**src/rtl/uart_in_responder.sv**
```systemverilog
`default_nettype none
// ============================================================================
// Module  : uart_in_responder
// Brief   : Console UART input responder. It buffers host-pushed characters
//           and answers DUT read strobes with the FIFO head, or 0xFF when no
//           character is offered. The optional macro
//           UART_IN_RESPONDER_STATS_EN adds delivered and empty-read counters.
// Revision: 1.0
// ============================================================================
module uart_in_responder #(
  parameter int DEPTH      = 16,
  parameter int GAP_CYCLES = 0,
  parameter int GAP_W      = 16
) (
  input  logic                     clock,
  input  logic                     reset_n,
  input  logic                     push_valid,
  input  logic [7:0]               push_data,
  output logic                     push_ready,
  input  logic                     uart_in_valid,
  output logic [7:0]               uart_in_ch,
  output logic [$clog2(DEPTH):0]   level,
  output logic [15:0]              drop_cnt
`ifdef UART_IN_RESPONDER_STATS_EN
  ,
  output logic [31:0]              delivered_cnt,
  output logic [31:0]              empty_read_cnt
`endif
);

  localparam int PW = $clog2(DEPTH);
  localparam int LW = PW + 1;
  localparam logic [LW-1:0]    FULL     = LW'(DEPTH);
  localparam logic [GAP_W-1:0] GAP_LOAD = GAP_W'(GAP_CYCLES);
  localparam logic [GAP_W-1:0] GAP_LAST = GAP_W'(1);

  typedef enum logic [1:0] {
    IDLE  = 2'd0,
    READY = 2'd1,
    GAP   = 2'd2
  } state_t;

  state_t           state;
  logic [7:0]       mem [DEPTH];
  logic [PW-1:0]    wr_ptr;
  logic [PW-1:0]    rd_ptr;
  logic [GAP_W-1:0] gap_cnt;
  logic [LW-1:0]    level_next;
  logic             offered;
  logic             pop;
  logic             push_acc;
  logic             store;

  assign offered    = (state == READY) && (level != '0);
  assign pop        = offered && uart_in_valid;
  // A same-edge pop frees a slot, so a full FIFO can still take a push.
  assign push_ready = (level < FULL) || pop;
  assign push_acc   = push_valid && push_ready;
  assign store      = push_acc && (push_data != 8'hFF);
  assign uart_in_ch = offered ? mem[rd_ptr] : 8'hFF;

  always_comb begin
    level_next = level;
    if (store && !pop) begin
      level_next = level + 1'b1;
    end else if (!store && pop) begin
      level_next = level - 1'b1;
    end
  end

  always_ff @(posedge clock) begin
    if (store) begin
      mem[wr_ptr] <= push_data;
    end
  end

  always_ff @(posedge clock or negedge reset_n) begin
    if (!reset_n) begin
      state    <= IDLE;
      wr_ptr   <= '0;
      rd_ptr   <= '0;
      level    <= '0;
      gap_cnt  <= '0;
      drop_cnt <= '0;
    end else begin
      level <= level_next;
      if (store) begin
        wr_ptr <= wr_ptr + 1'b1;
      end
      if (pop) begin
        rd_ptr <= rd_ptr + 1'b1;
      end
      if (push_acc && (push_data == 8'hFF) && (drop_cnt != 16'hFFFF)) begin
        drop_cnt <= drop_cnt + 1'b1;
      end
      case (state)
        IDLE: begin
          if (store) begin
            state <= READY;
          end
        end
        READY: begin
          if (pop) begin
            if (GAP_CYCLES > 0) begin
              gap_cnt <= GAP_LOAD;
              state   <= GAP;
            end else begin
              state <= (level_next != '0) ? READY : IDLE;
            end
          end
        end
        GAP: begin
          // Leave on the edge where the counter passes from 1 to 0.
          if (gap_cnt <= GAP_LAST) begin
            gap_cnt <= '0;
            state   <= (level_next != '0) ? READY : IDLE;
          end else begin
            gap_cnt <= gap_cnt - 1'b1;
          end
        end
        default: begin
          state <= IDLE;
        end
      endcase
    end
  end

`ifdef UART_IN_RESPONDER_STATS_EN
  always_ff @(posedge clock or negedge reset_n) begin
    if (!reset_n) begin
      delivered_cnt  <= '0;
      empty_read_cnt <= '0;
    end else begin
      if (pop) begin
        delivered_cnt <= delivered_cnt + 32'd1;
      end
      if (uart_in_valid && !offered) begin
        empty_read_cnt <= empty_read_cnt + 32'd1;
      end
    end
  end

`ifndef SYNTHESIS
  always @(posedge clock) begin
    if (reset_n && pop) begin
      $display("uart_in_responder: delivered 0x%02h", uart_in_ch);
    end
  end
`endif
`endif

endmodule
`default_nettype wire

```
**config.mk**
```make
export PLATFORM = ihp-sg13g2
export DESIGN_NAME = uart_in_responder
export DESIGN_NICKNAME = d
export VERILOG_FILES = /design/src/rtl/uart_in_responder.sv
export SDC_FILE = /design/constraint.sdc
export NUM_CORES = 1
export LEC_CHECK = 0
export ABC_AREA = 1
export BUFFER_PORTS_ARGS = -buffer_cell sg13g2_buf_4
export CAP_MARGIN = 0
export CORE_MARGIN = 20
export CORE_UTILIZATION = 60
export DETAILED_ROUTE_END_ITERATION = 6
export GPL_TIMING_DRIVEN = 1
export HOLD_SLACK_MARGIN = 0.15
export PLACE_DENSITY = 0.82
export SLEW_MARGIN = 30
export SYNTH_ARGS = -nofsm -noshare
export SYNTH_HDL_FRONTEND = slang
export SYNTH_SLANG_ARGS = --single-unit
```
**constraint.sdc**
```tcl
create_clock -name clock -period 1.98 [get_ports clock]
set_input_delay 0.396 -clock clock [delete_from_list [all_inputs] [get_ports clock]]
set_output_delay 0.396 -clock clock [all_outputs]
set_load 0.05 [all_outputs]
```
==> results of run 1 <==
==> flip-flops by register name, summed over array words and instances, names as in the netlist <==
signal and flops:
wr_ptr 4, state 1, mem 128, rd_ptr 4
level 5, drop_cnt 16
==> critical path, cell delays in order (launching register included) <==
cell and delay (ns):
dfrbpq_2 0.22, inv_4 0.06, buf_4 0.12, buf_1 0.13, nand2b_1 0.07, nand3_1 0.06, nand3_1 0.08, nand3_1 0.07
nand3_1 0.20, buf_8 0.15
==> final cells by class <==
class,instances,area [sq um]
Clock buffer,49,1504
Clock inverter,2,10.89
Fill cell,882,4732
Inverter,39,225.0
Multi-Input combinational cell,621,5429
Sequential cell,158,7742
Tie cell,128,929.0
Timing Repair Buffer,158,1718
==> stage by stage <==
step | total power [mW] | setup slack [ns] | utilization, % | cells | TNS (ns)
6_report | 13.89 | 0.04393 | 78.77 | 1155 | 0
5_1_grt | 14.49 | -0.04760 | 78.77 | 1155 | -0.3750
4_1_cts | 13.52 | 0.002237 | 77.45 | 1142 | 0
3_5_place_dp | 9.975 | 0.01343 | 70.48 | 1091 | 0
3_3_place_gp | 9.849 | 0.07554 | 70.48 | 1091 | 0
2_1_floorplan | 8.719 | 0.1316 | - | 998 | 0
==> cells by family (layout without fill, tap and decap cells) <==
| family | Yosys count | count (layout) | share of synthesized area (%) |
|---|---|---|---|
| xor+xnor | 12 | 12 | 1.263 |
| compound gates | 183 | 183 | 12.30 |
| simple gates | 426 | 426 | 25.70 |
| flops | 158 | 158 | 56.13 |
| other cells | 1 | 128 | 0.05263 |
| buf+inv | 91 | 248 | 4.553 |
==> cells in the final DEF, fill, tap and decap left out, types with 2 or more instances in the layout <==
cell type	synthesis	final
nor3_1	8	8
a21oi_2	0	2
nor2b_1	11	11
nand3_1	109	109
nand2_1	194	194
nor2_1	18	17
a221oi_1	2	2
buf_4	3	45
buf_8	1	46
xor2_1	3	3
buf_16	0	16
a22oi_1	12	12
nor3_2	3	3
tiehi	1	128
nand2_2	22	22
dfrbpq_1	158	157
nand2b_1	60	60
xnor2_1	9	9
o21ai_1	144	144
inv_1	39	38
a21oi_1	24	22
buf_1	48	82
inv_4	0	2
buf_2	0	18
==> routing by layer <==
metal | global-route usage [%] | vias to the layer above
Metal1 | - | 3472
Metal2 | 26.10 | 3046
Metal3 | 16.85 | 206
Metal4 | 0.1106 | 8
Metal5 | 0 | -
==> final timing paths <==
kind / from / end / slack, ns / cells past startpoint
min in group asynchronous: reset_n / state[0] / 0.41 / 2
min: mem[9][4] / mem[9][4] / 0.29 / 2
max: rd_ptr[0] / uart_in_ch[6] / 0.04 / 9
max reg2reg: drop_cnt[0] / drop_cnt[4] / 0.09 / 12
min reg2reg: mem[9][4] / mem[9][4] / 0.29 / 2
max in group asynchronous: reset_n / rd_ptr[2] / 1.48 / 2
==> timing repair <==
action                                  in CTS  in global routing
pin swaps                                    2                 18
endpoints found under the setup margin       8                 16
gates resized for setup                     12                 32
hold buffers                                 0                  0
endpoints found under the hold margin        0                  0
gates cloned                                 0                  0
setup buffers                                0                 13
==> power breakdown <==
part,internal [mW],switching [mW]
logic,1.62,2.29
registers,6.02,0.486
clock network,2.40,1.08
total,10.0,3.86
==> out/summary.txt, run 1 <==
========================================================================================
Number of placement rows                                                              39
Diodes inserted                                                                        0
Worst hold slack                                                               0.2850 ns
Critical path start-end classification                                      flop to primary output
Post-route ant nets                                                                    0
Sinks on the clock net                                                               158
Global Route Usage Sum                                                            10.50%
Nets                                                                               1,167
Instance count of the mapped netlist                                                 871
Die area                                                                    36,710 sq um
Fraction of layout cells with a size suffix above 1                               13.59%
Wire length of the first global-routing pass                                43,980 microns
Cell type contributing the most total cell area after synthesis                 dfrbpq_1
Worst Path Arrival                                                               1.54 ns
HPWL after DPL                                                              20,530 microns
# H-tree levels                                                                        5
Number of hold violations in the final report                                          0
Port bufs                                                                             41
Starting density of the core                                                      61.86%
Total core area                                                             22,290 sq um
Antenna violations before repair                                                       0
Main synth FF type                                                              dfrbpq_1
Post-Syn Area per Cell                                                       15.83 sq um
Synthesis-to-layout area growth                                                   27.33%
Clk_skew                                                                     0.009028 ns
Reported max-cap violation count                                                       0
Unrepaired setup endpoints after global routing                                      yes
Remaining global-route overflow                                                        0
Final critical-path required period                                             1.936 ns
Wire length on Metal3                                                       12,680 microns
Pins over their fanout limit                                                           1
Most frequently used cell type in the post-synthesis netlist                     nand2_1
Count of routing violations after the opening detailed-route iteration               537
Portion of the clock cycle consumed by the worst path in the final layout         97.78%
Placer congestion estimate                                                        0.4955
Vertical extent of the die                                                  191.6 microns
Vias after detailed routing                                                        6,732
Die Span X                                                                  191.6 microns
Fraction of the yosys area taken by sequential cells                              56.13%
Data required time at the worst endpoint                                         1.58 ns
Flops & latches, synth                                                               158
Summed area of non-filler cells in the final layout                         17,560 sq um
Vias in the first global route                                                     6,625
Maximum clock insertion buffer count                                                   3
Inserted Clock Buffers                                                                49
Maximum VDD drop                                                                14.01 mV
Clock transition at the registers of the reported paths                          0.03 ns
Ports                                                                                 42
Uppermost signal routing layer after detailed routing                             Metal5
Top post-synthesis cells by area                                            dfrbpq_1 (56%), nand2_1 (10%), o21ai_1 (9.5%), nand3_1 (7.2%), nand2b_1 (3.9%)
TritonCTS clock tree                                                                done
Tap cell instance count                                                                0
DRC violation count after routing                                                      0
Syn Std Cell Area                                                           13,790 sq um
Wire per inst                                                               24.42 microns
Static leakage power                                                            433.2 nW
Number of iterations in the first detailed-routing pass                                4
Measured slew at the worst slew-check pin                                      0.3839 ns
Post-synth top area share                                                         56.13%
Type of destination of the critical path                                    primary output
Startpoint class of the critical path                                               flop
Max-slew violation count                                                               0
Final count of negative-setup-slack endpoints                                          0
Clock network latency to the later pin of the worst-skew pair                    0.37 ns
Top achievable clock speed                                                     516.5 MHz
Most frequent cells after synthesis                                         nand2_1 (194), dfrbpq_1 (158), o21ai_1 (144), nand3_1 (109), nand2b_1 (60)
Length of routed Metal4 wiring                                              1257 microns
Pwr/cell area                                                               791.3 nW/um^2
Max_slew headroom                                                                 84.69%
Run status                                                                  finished, violations left
Metal2 wire length                                                          14,200 microns
Detail-routed via count per cell                                                   5.829
Library cells used by synthesis                                                       22
Violated checks                                                             max-fanout violations
Type of the worst min-delay path                                            flop to flop
WL final                                                                    28,210 microns
Synthesis Warnings                                                                     1
CTS root buffer                                                                    buf_8
Largest fanout on the critical path                                                    7
Cell area after placement                                                   15,710 sq um
Largest net degree at the start of global routing                                     17
========================================================================================
(Power assumes the default switching activity.)
==> inputs of run 2 (changes only) <==
--- a/config.mk
+++ b/config.mk
@@ -8,7 +8,6 @@
 export ABC_AREA = 1
 export BUFFER_PORTS_ARGS = -buffer_cell sg13g2_buf_4
 export CAP_MARGIN = 0
-export CORE_MARGIN = 20
 export CORE_UTILIZATION = 60
 export DETAILED_ROUTE_END_ITERATION = 6
 export GPL_TIMING_DRIVEN = 1
==> run 2 against run 1 <==
Against the previous run:
- the run still ends with max-fanout violations unresolved
- clock skew fell by 0.0026 ns
- cell count fell by 0.78%
- worst setup slack improved by 0.027 ns
- first-iteration DRC count fell by 3.5%
- sequential share of layout area rose by 0.24 points
- global-route usage rose by 0.32 points
- sequential cell count did not move
- via count rose by 0.88%
- critical path type unchanged
- critical endpoint is now uart_in_ch[5]
==> out/summary.txt, run 2 (synthesized netlist as in run 1, its figures left out) <==
========================================================================================
Placer congestion estimate                                                        0.4531
Critical path start-end classification                                      flop to primary output
Number of placement rows                                                              39
Final critical-path required period                                             1.909 ns
Net Switching                                                                   3.804 mW
Diodes inserted                                                                        0
Tap cell instance count                                                                0
Sequential Power Share                                                             47.1%
Highest-count cells in the layout ignoring fill and taps                    nand2_1 (194), dfrbpq_1 (156), o21ai_1 (144)
Starting density of the core                                                      61.86%
Largest net degree at the start of global routing                                     17
Global Route Usage Sum                                                            10.83%
Detail-routed via count per cell                                                   5.926
Largest fanout on the critical path                                                    7
Number of hold violations in the final report                                          0
Data required time at the worst endpoint                                         1.58 ns
Run status                                                                  finished, violations left
Max_slew headroom                                                                 86.79%
Portion of the clock cycle consumed by the worst path in the final layout         96.40%
Max FFs per register                                                                 128
Die area                                                                    34,820 sq um
Top achievable clock speed                                                     523.9 MHz
DRC violation count after routing                                                      0
Final Worst Setup Slack                                                       0.07126 ns
Type of destination of the critical path                                    primary output
Vertical extent of the die                                                  186.6 microns
Static leakage power                                                            431.0 nW
Wire per inst                                                               24.12 microns
Die Span X                                                                  186.6 microns
Largest register by flop count                                                       mem
Pins over their fanout limit                                                           1
Measured slew at the worst slew-check pin                                      0.3311 ns
Fraction of power spent switching nets                                            27.60%
Portion of total power attributed to the clock network                             25.2%
Inserted Clock Buffers                                                                49
TritonCTS clock tree                                                                done
CTS root buffer                                                                    buf_8
Maximum clock insertion buffer count                                                   3
# H-tree levels                                                                        5
Non-filler cells, final                                                            1,146
Violated checks                                                             max-fanout violations
Maximum VDD drop                                                                21.12 mV
Startpoint class of the critical path                                               flop
Remaining global-route overflow                                                        0
Clock network latency to the later pin of the worst-skew pair                    0.37 ns
Synthesis-to-layout area growth                                                   26.67%
Unrepaired setup endpoints after global routing                                      yes
Final count of negative-setup-slack endpoints                                          0
HPWL after DPL                                                              19,790 microns
Regs by FF count                                                            mem: 128 flops, drop_cnt: 16 flops, level: 5 flops
Fraction of layout cells with a size suffix above 1                               13.70%
Vias in the first global route                                                     6,648
Leading cell type in the layout, fill and taps excluded                          nand2_1
Post-place setup slack                                                      -0.001871 ns
Placed instance count                                                              1,088
Int Power                                                                       9.981 mW
Total core area                                                             22,290 sq um
Port bufs                                                                             41
Number of hold-repair buffers added at the cts stage                                   0
Type of the worst min-delay path                                            input port to asynchronous set/reset pin
Max-slew violation count                                                               0
Antenna violations before repair                                                       0
Worst Path Arrival                                                               1.51 ns
Clock transition at the registers of the reported paths                          0.02 ns
Number of iterations in the first detailed-routing pass                                5
Reported max-cap violation count                                                       0
Sinks on the clock net                                                               158
Wire length of the first global-routing pass                                43,190 microns
Nets                                                                               1,158
Count of routing violations after the opening detailed-route iteration               518
Post-route ant nets                                                                    0
Pwr/cell area                                                               789.2 nW/um^2
Vias after detailed routing                                                        6,791
Combinational share of power                                                       27.7%
WL final                                                                    27,640 microns
Clk_skew                                                                     0.006448 ns
Ports                                                                                 42
========================================================================================
run 2: per-layer routing:
metal | vias to the layer above | routed length [microns] | global-route usage [%]
Metal5 | - | 70 | 0
Metal4 | 7 | 1640 | 0.3733
Metal3 | 242 | 11870 | 16.88
Metal2 | 3091 | 14060 | 27.14
Metal1 | 3451 | - | -
run 2: layout make-up:
class / count / area (sq um)
clock buffer: 49 / 1504
clock inverter: 2 / 10.89
fill: 924 / 4823
inverter: 39 / 230.4
multi-input combinational: 621 / 5423
sequential: 158 / 7744
tie: 128 / 929.0
timing repair buffer: 149 / 1626
run 2: path summary, 6_finish.rpt:
kind,from,end,slack [ns],cells after the start
min in group clock,push_data[1],mem[3][1],0.27,3
max in group asynchronous,reset_n,drop_cnt[8],1.35,3
worst max-delay path,rd_ptr[0],uart_in_ch[5],0.07,8
worst min-delay path,reset_n,drop_cnt[2],0.24,1
worst max register to register,drop_cnt[0],drop_cnt[0],0.13,12
worst min register to register,mem[5][2],mem[5][2],0.29,2
run 2: power groups by stage:
stage          registers [mW]  clock network (mW)  logic [mW]
3_3_place_gp             6.48                   0        3.33
5_1_grt                  6.58                3.64        4.20
3_5_place_dp             6.50                   0        3.43
6_report                 6.49                3.48        3.82
4_1_cts                  6.48                3.49        3.50
2_1_floorplan            6.40                   0        2.31
run 2: worst max-delay path, cell delays in order, from the launching register on:
cell,delay (ns)
dfrbpq_2,0.24
nand2_1,0.13
inv_4,0.07
buf_2,0.14
a22oi_1,0.09
nand3_1,0.06
nand3_1,0.16
nand3_1,0.13
buf_8,0.11
run 2: repair_timing:
action	4_1_cts	5_1_grt
setup buffers	1	7
setup endpoints to repair	8	23
pin swaps	2	15
gates resized for setup	15	35
run 2: stage by stage:
step | hold slack (ns) | power, mW | cell area (sq um) | setup TNS (ns) | utilization (%)
floorplan | 0.2657 | 8.719 | 14710 | 0 | -
global placement | 0.2749 | 9.804 | 15670 | 0 | 70.28
detailed placement | 0.2788 | 9.927 | 15670 | -0.001871 | 70.28
CTS | 0.2227 | 13.47 | 17220 | 0 | 77.26
global route | 0.2186 | 14.42 | 17470 | -0.4664 | 78.36
finish | 0.2423 | 13.79 | 17470 | 0 | 78.36
==> inputs of run 3 (changes only) <==
--- a/config.mk
+++ b/config.mk
@@ -12,7 +12,7 @@
 export DETAILED_ROUTE_END_ITERATION = 6
 export GPL_TIMING_DRIVEN = 1
 export HOLD_SLACK_MARGIN = 0.15
-export PLACE_DENSITY = 0.82
+export PLACE_DENSITY_LB_ADDON = 0.1
 export SLEW_MARGIN = 30
 export SYNTH_ARGS = -nofsm -noshare
 export SYNTH_HDL_FRONTEND = slang
==> run 3 against run 2 <==
Against the previous run:
- the flow still finishes with violations (max-fanout violations)
- total power decreased by 0.36%
- clock power about the same
- design area decreased by 0.33%
- clock skew increased by 0.0012 ns
- non-clock buffer count decreased by 1
- clock-buffer cell count unchanged
- worst setup slack got worse by 0.022 ns
- critical endpoint is now uart_in_ch[1]
- largest power group unchanged
- highest routed layer unchanged
==> out/summary.txt, run 3 (synthesized netlist as in run 1, its figures left out) <==
========================================================================================
Combinational share of power                                                       27.5%
Wire per inst                                                               23.86 microns
Detail-routed via count per cell                                                   5.805
Clk_skew                                                                     0.007600 ns
Setup TNS after final layout                                                        0 ns
WL final                                                                    27,320 microns
Starting density of the core                                                      61.86%
Leading cell type in the layout, fill and taps excluded                          nand2_1
Portion of the clock cycle consumed by the worst path in the final layout         97.53%
Pins over their fanout limit                                                           1
Violated checks                                                             max-fanout violations
Top achievable clock speed                                                     517.9 MHz
Net Switching                                                                   3.770 mW
Nets                                                                               1,157
Placer congestion estimate                                                        0.4810
Number of hold-repair buffers added at the cts stage                                   0
Length of routed Metal4 wiring                                              1137 microns
Port bufs                                                                             41
Regs by FF count                                                            mem: 128 flops, drop_cnt: 16 flops, level: 5 flops
Highest-count cells in the layout ignoring fill and taps                    nand2_1 (192), dfrbpq_1 (154), o21ai_1 (144)
HPWL after DPL                                                              20,070 microns
Worst Path Arrival                                                               1.54 ns
Worst Setup SP                                                                 rd_ptr[0]
R2r startpoint                                                               drop_cnt[2]
Vias in the first global route                                                     6,730
Cell area after placement                                                   15,590 sq um
Run status                                                                  finished, violations left
Global Route Usage Sum                                                            10.75%
Filler instances                                                                     936
Max FFs per register                                                                 128
Summed area of non-filler cells in the final layout                         17,410 sq um
Unrepaired setup endpoints after global routing                                      yes
Startpoint class of the critical path                                               flop
CTS root buffer                                                                    buf_8
Inserted Clock Buffers                                                                49
Vertical extent of the die                                                  186.6 microns
Die Span X                                                                  186.6 microns
Remaining global-route overflow                                                        0
Fraction of layout cells with a size suffix above 1                               13.71%
Total core area                                                             22,290 sq um
Clock transition at the registers of the reported paths                          0.03 ns
Sinks on the clock net                                                               158
Post-route ant nets                                                                    0
Fraction of power spent switching nets                                            27.45%
Type of destination of the critical path                                    primary output
Metal2 wire length                                                          13,200 microns
TritonCTS clock tree                                                                done
Diodes inserted                                                                        0
Critical path start-end classification                                      flop to primary output
Largest net degree at the start of global routing                                     17
Largest register by flop count                                                       mem
Max_slew headroom                                                                 84.29%
Tap cell instance count                                                                0
Wire length on Metal3                                                       12,940 microns
Number of placement rows                                                              39
DRC violation count after routing                                                      0
Reported max-cap violation count                                                       0
Sequential Power Share                                                             47.2%
Final critical-path required period                                             1.931 ns
# H-tree levels                                                                        5
Int Power                                                                       9.965 mW
Maximum clock insertion buffer count                                                   3
Pwr/cell area                                                               789.0 nW/um^2
Type of the worst min-delay path                                            input port to asynchronous set/reset pin
Ports                                                                                 42
Clock network latency to the later pin of the worst-skew pair                    0.37 ns
Die area                                                                    34,820 sq um
Measured slew at the worst slew-check pin                                      0.3938 ns
Final count of negative-setup-slack endpoints                                          0
Largest fanout on the critical path                                                    7
Portion of total power attributed to the clock network                             25.2%
Vias after detailed routing                                                        6,647
Static leakage power                                                            432.8 nW
Number of iterations in the first detailed-routing pass                                5
Wire length of the first global-routing pass                                42,810 microns
Number of hold violations in the final report                                          0
Count of routing violations after the opening detailed-route iteration               365
Synthesis-to-layout area growth                                                   26.25%
Uppermost signal routing layer after detailed routing                             Metal5
Max-slew violation count                                                               0
Maximum VDD drop                                                                18.35 mV
Antenna violations before repair                                                       0
Data required time at the worst endpoint                                         1.58 ns
========================================================================================
## run 3: changes by cell type in the layout (fill, tap and decap cells not counted), moves of 2 or more
| cell | delta |
|---|---|
| buf_1 | +2 |
| nand2_1 | -2 |
| dfrbpq_1 | -2 |
| dfrbpq_2 | +2 |
| nand2_2 | +2 |
| buf_4 | -2 |
## run 3: critical path, cell delays in order (launching register included)
cell	delay [ns]
dfrbpq_2	0.23
buf_2	0.10
nand2_2	0.04
inv_4	0.05
buf_2	0.10
a221oi_1	0.21
o21ai_1	0.11
nand3_1	0.07
nand3_1	0.13
buf_8	0.13
## run 3: timing repair
action	in CTS	in global routing
pin swaps	0	18
endpoints found under the setup margin	8	20
gates resized for setup	14	42
setup buffers	0	13
hold endpoints to repair	0	0
## run 3: power by group through the flow
stage	logic, mW	registers (mW)	clock network (mW)
4_1_cts	3.47	6.48	3.48
3_5_place_dp	3.40	6.50	0
6_report	3.78	6.49	3.47
5_1_grt	4.13	6.58	3.63
3_3_place_gp	3.34	6.48	0
2_1_floorplan	2.31	6.40	0
## run 3: path summary, 6_finish.rpt
check	endpoint	slack, ns	depth (start not counted)
setup / recovery	uart_in_ch[1]	0.05	9
hold / removal	drop_cnt[3]	0.25	1
setup reg to reg	drop_cnt[2]	0.14	12
hold reg to reg	mem[5][0]	0.28	2
max in group asynchronous	drop_cnt[14]	1.43	2
min in group clock	mem[1][4]	0.25	3
## run 3: per-layer routing
layer / track usage, % / up-vias
Metal2: 24.85 / 3013
Metal1: - / 3450
Metal5: 0 / -
Metal3: 18.45 / 179
Metal4: 0.3090 / 5
## run 3: final cells by class
type	count	area [sq um]	area share, %
Clock buffer	49	1504	8.640
Tie cell	128	929.0	5.336
Clock inverter	2	10.89	0.06253
Multi-Input combinational cell	621	5425	31.16
Inverter	39	226.8	1.303
Sequential cell	158	7747	44.50
Timing Repair Buffer	148	1566	8.994
## run 3: through the flow
step / util, % / std cells / setup slack [ns] / hold slack (ns) / total power, mW
6_report: 78.10 / 1145 / 0.04897 / 0.2471 / 13.74
5_1_grt: 78.10 / 1145 / -0.05459 / 0.2184 / 14.34
4_1_cts: 76.87 / 1133 / 0.006050 / 0.2280 / 13.43
3_5_place_dp: 69.95 / 1082 / -0.05761 / 0.2794 / 9.905
3_3_place_gp: 69.95 / 1082 / 0.07630 / 0.2748 / 9.818
2_1_floorplan: - / 998 / 0.1316 / 0.2657 / 8.719
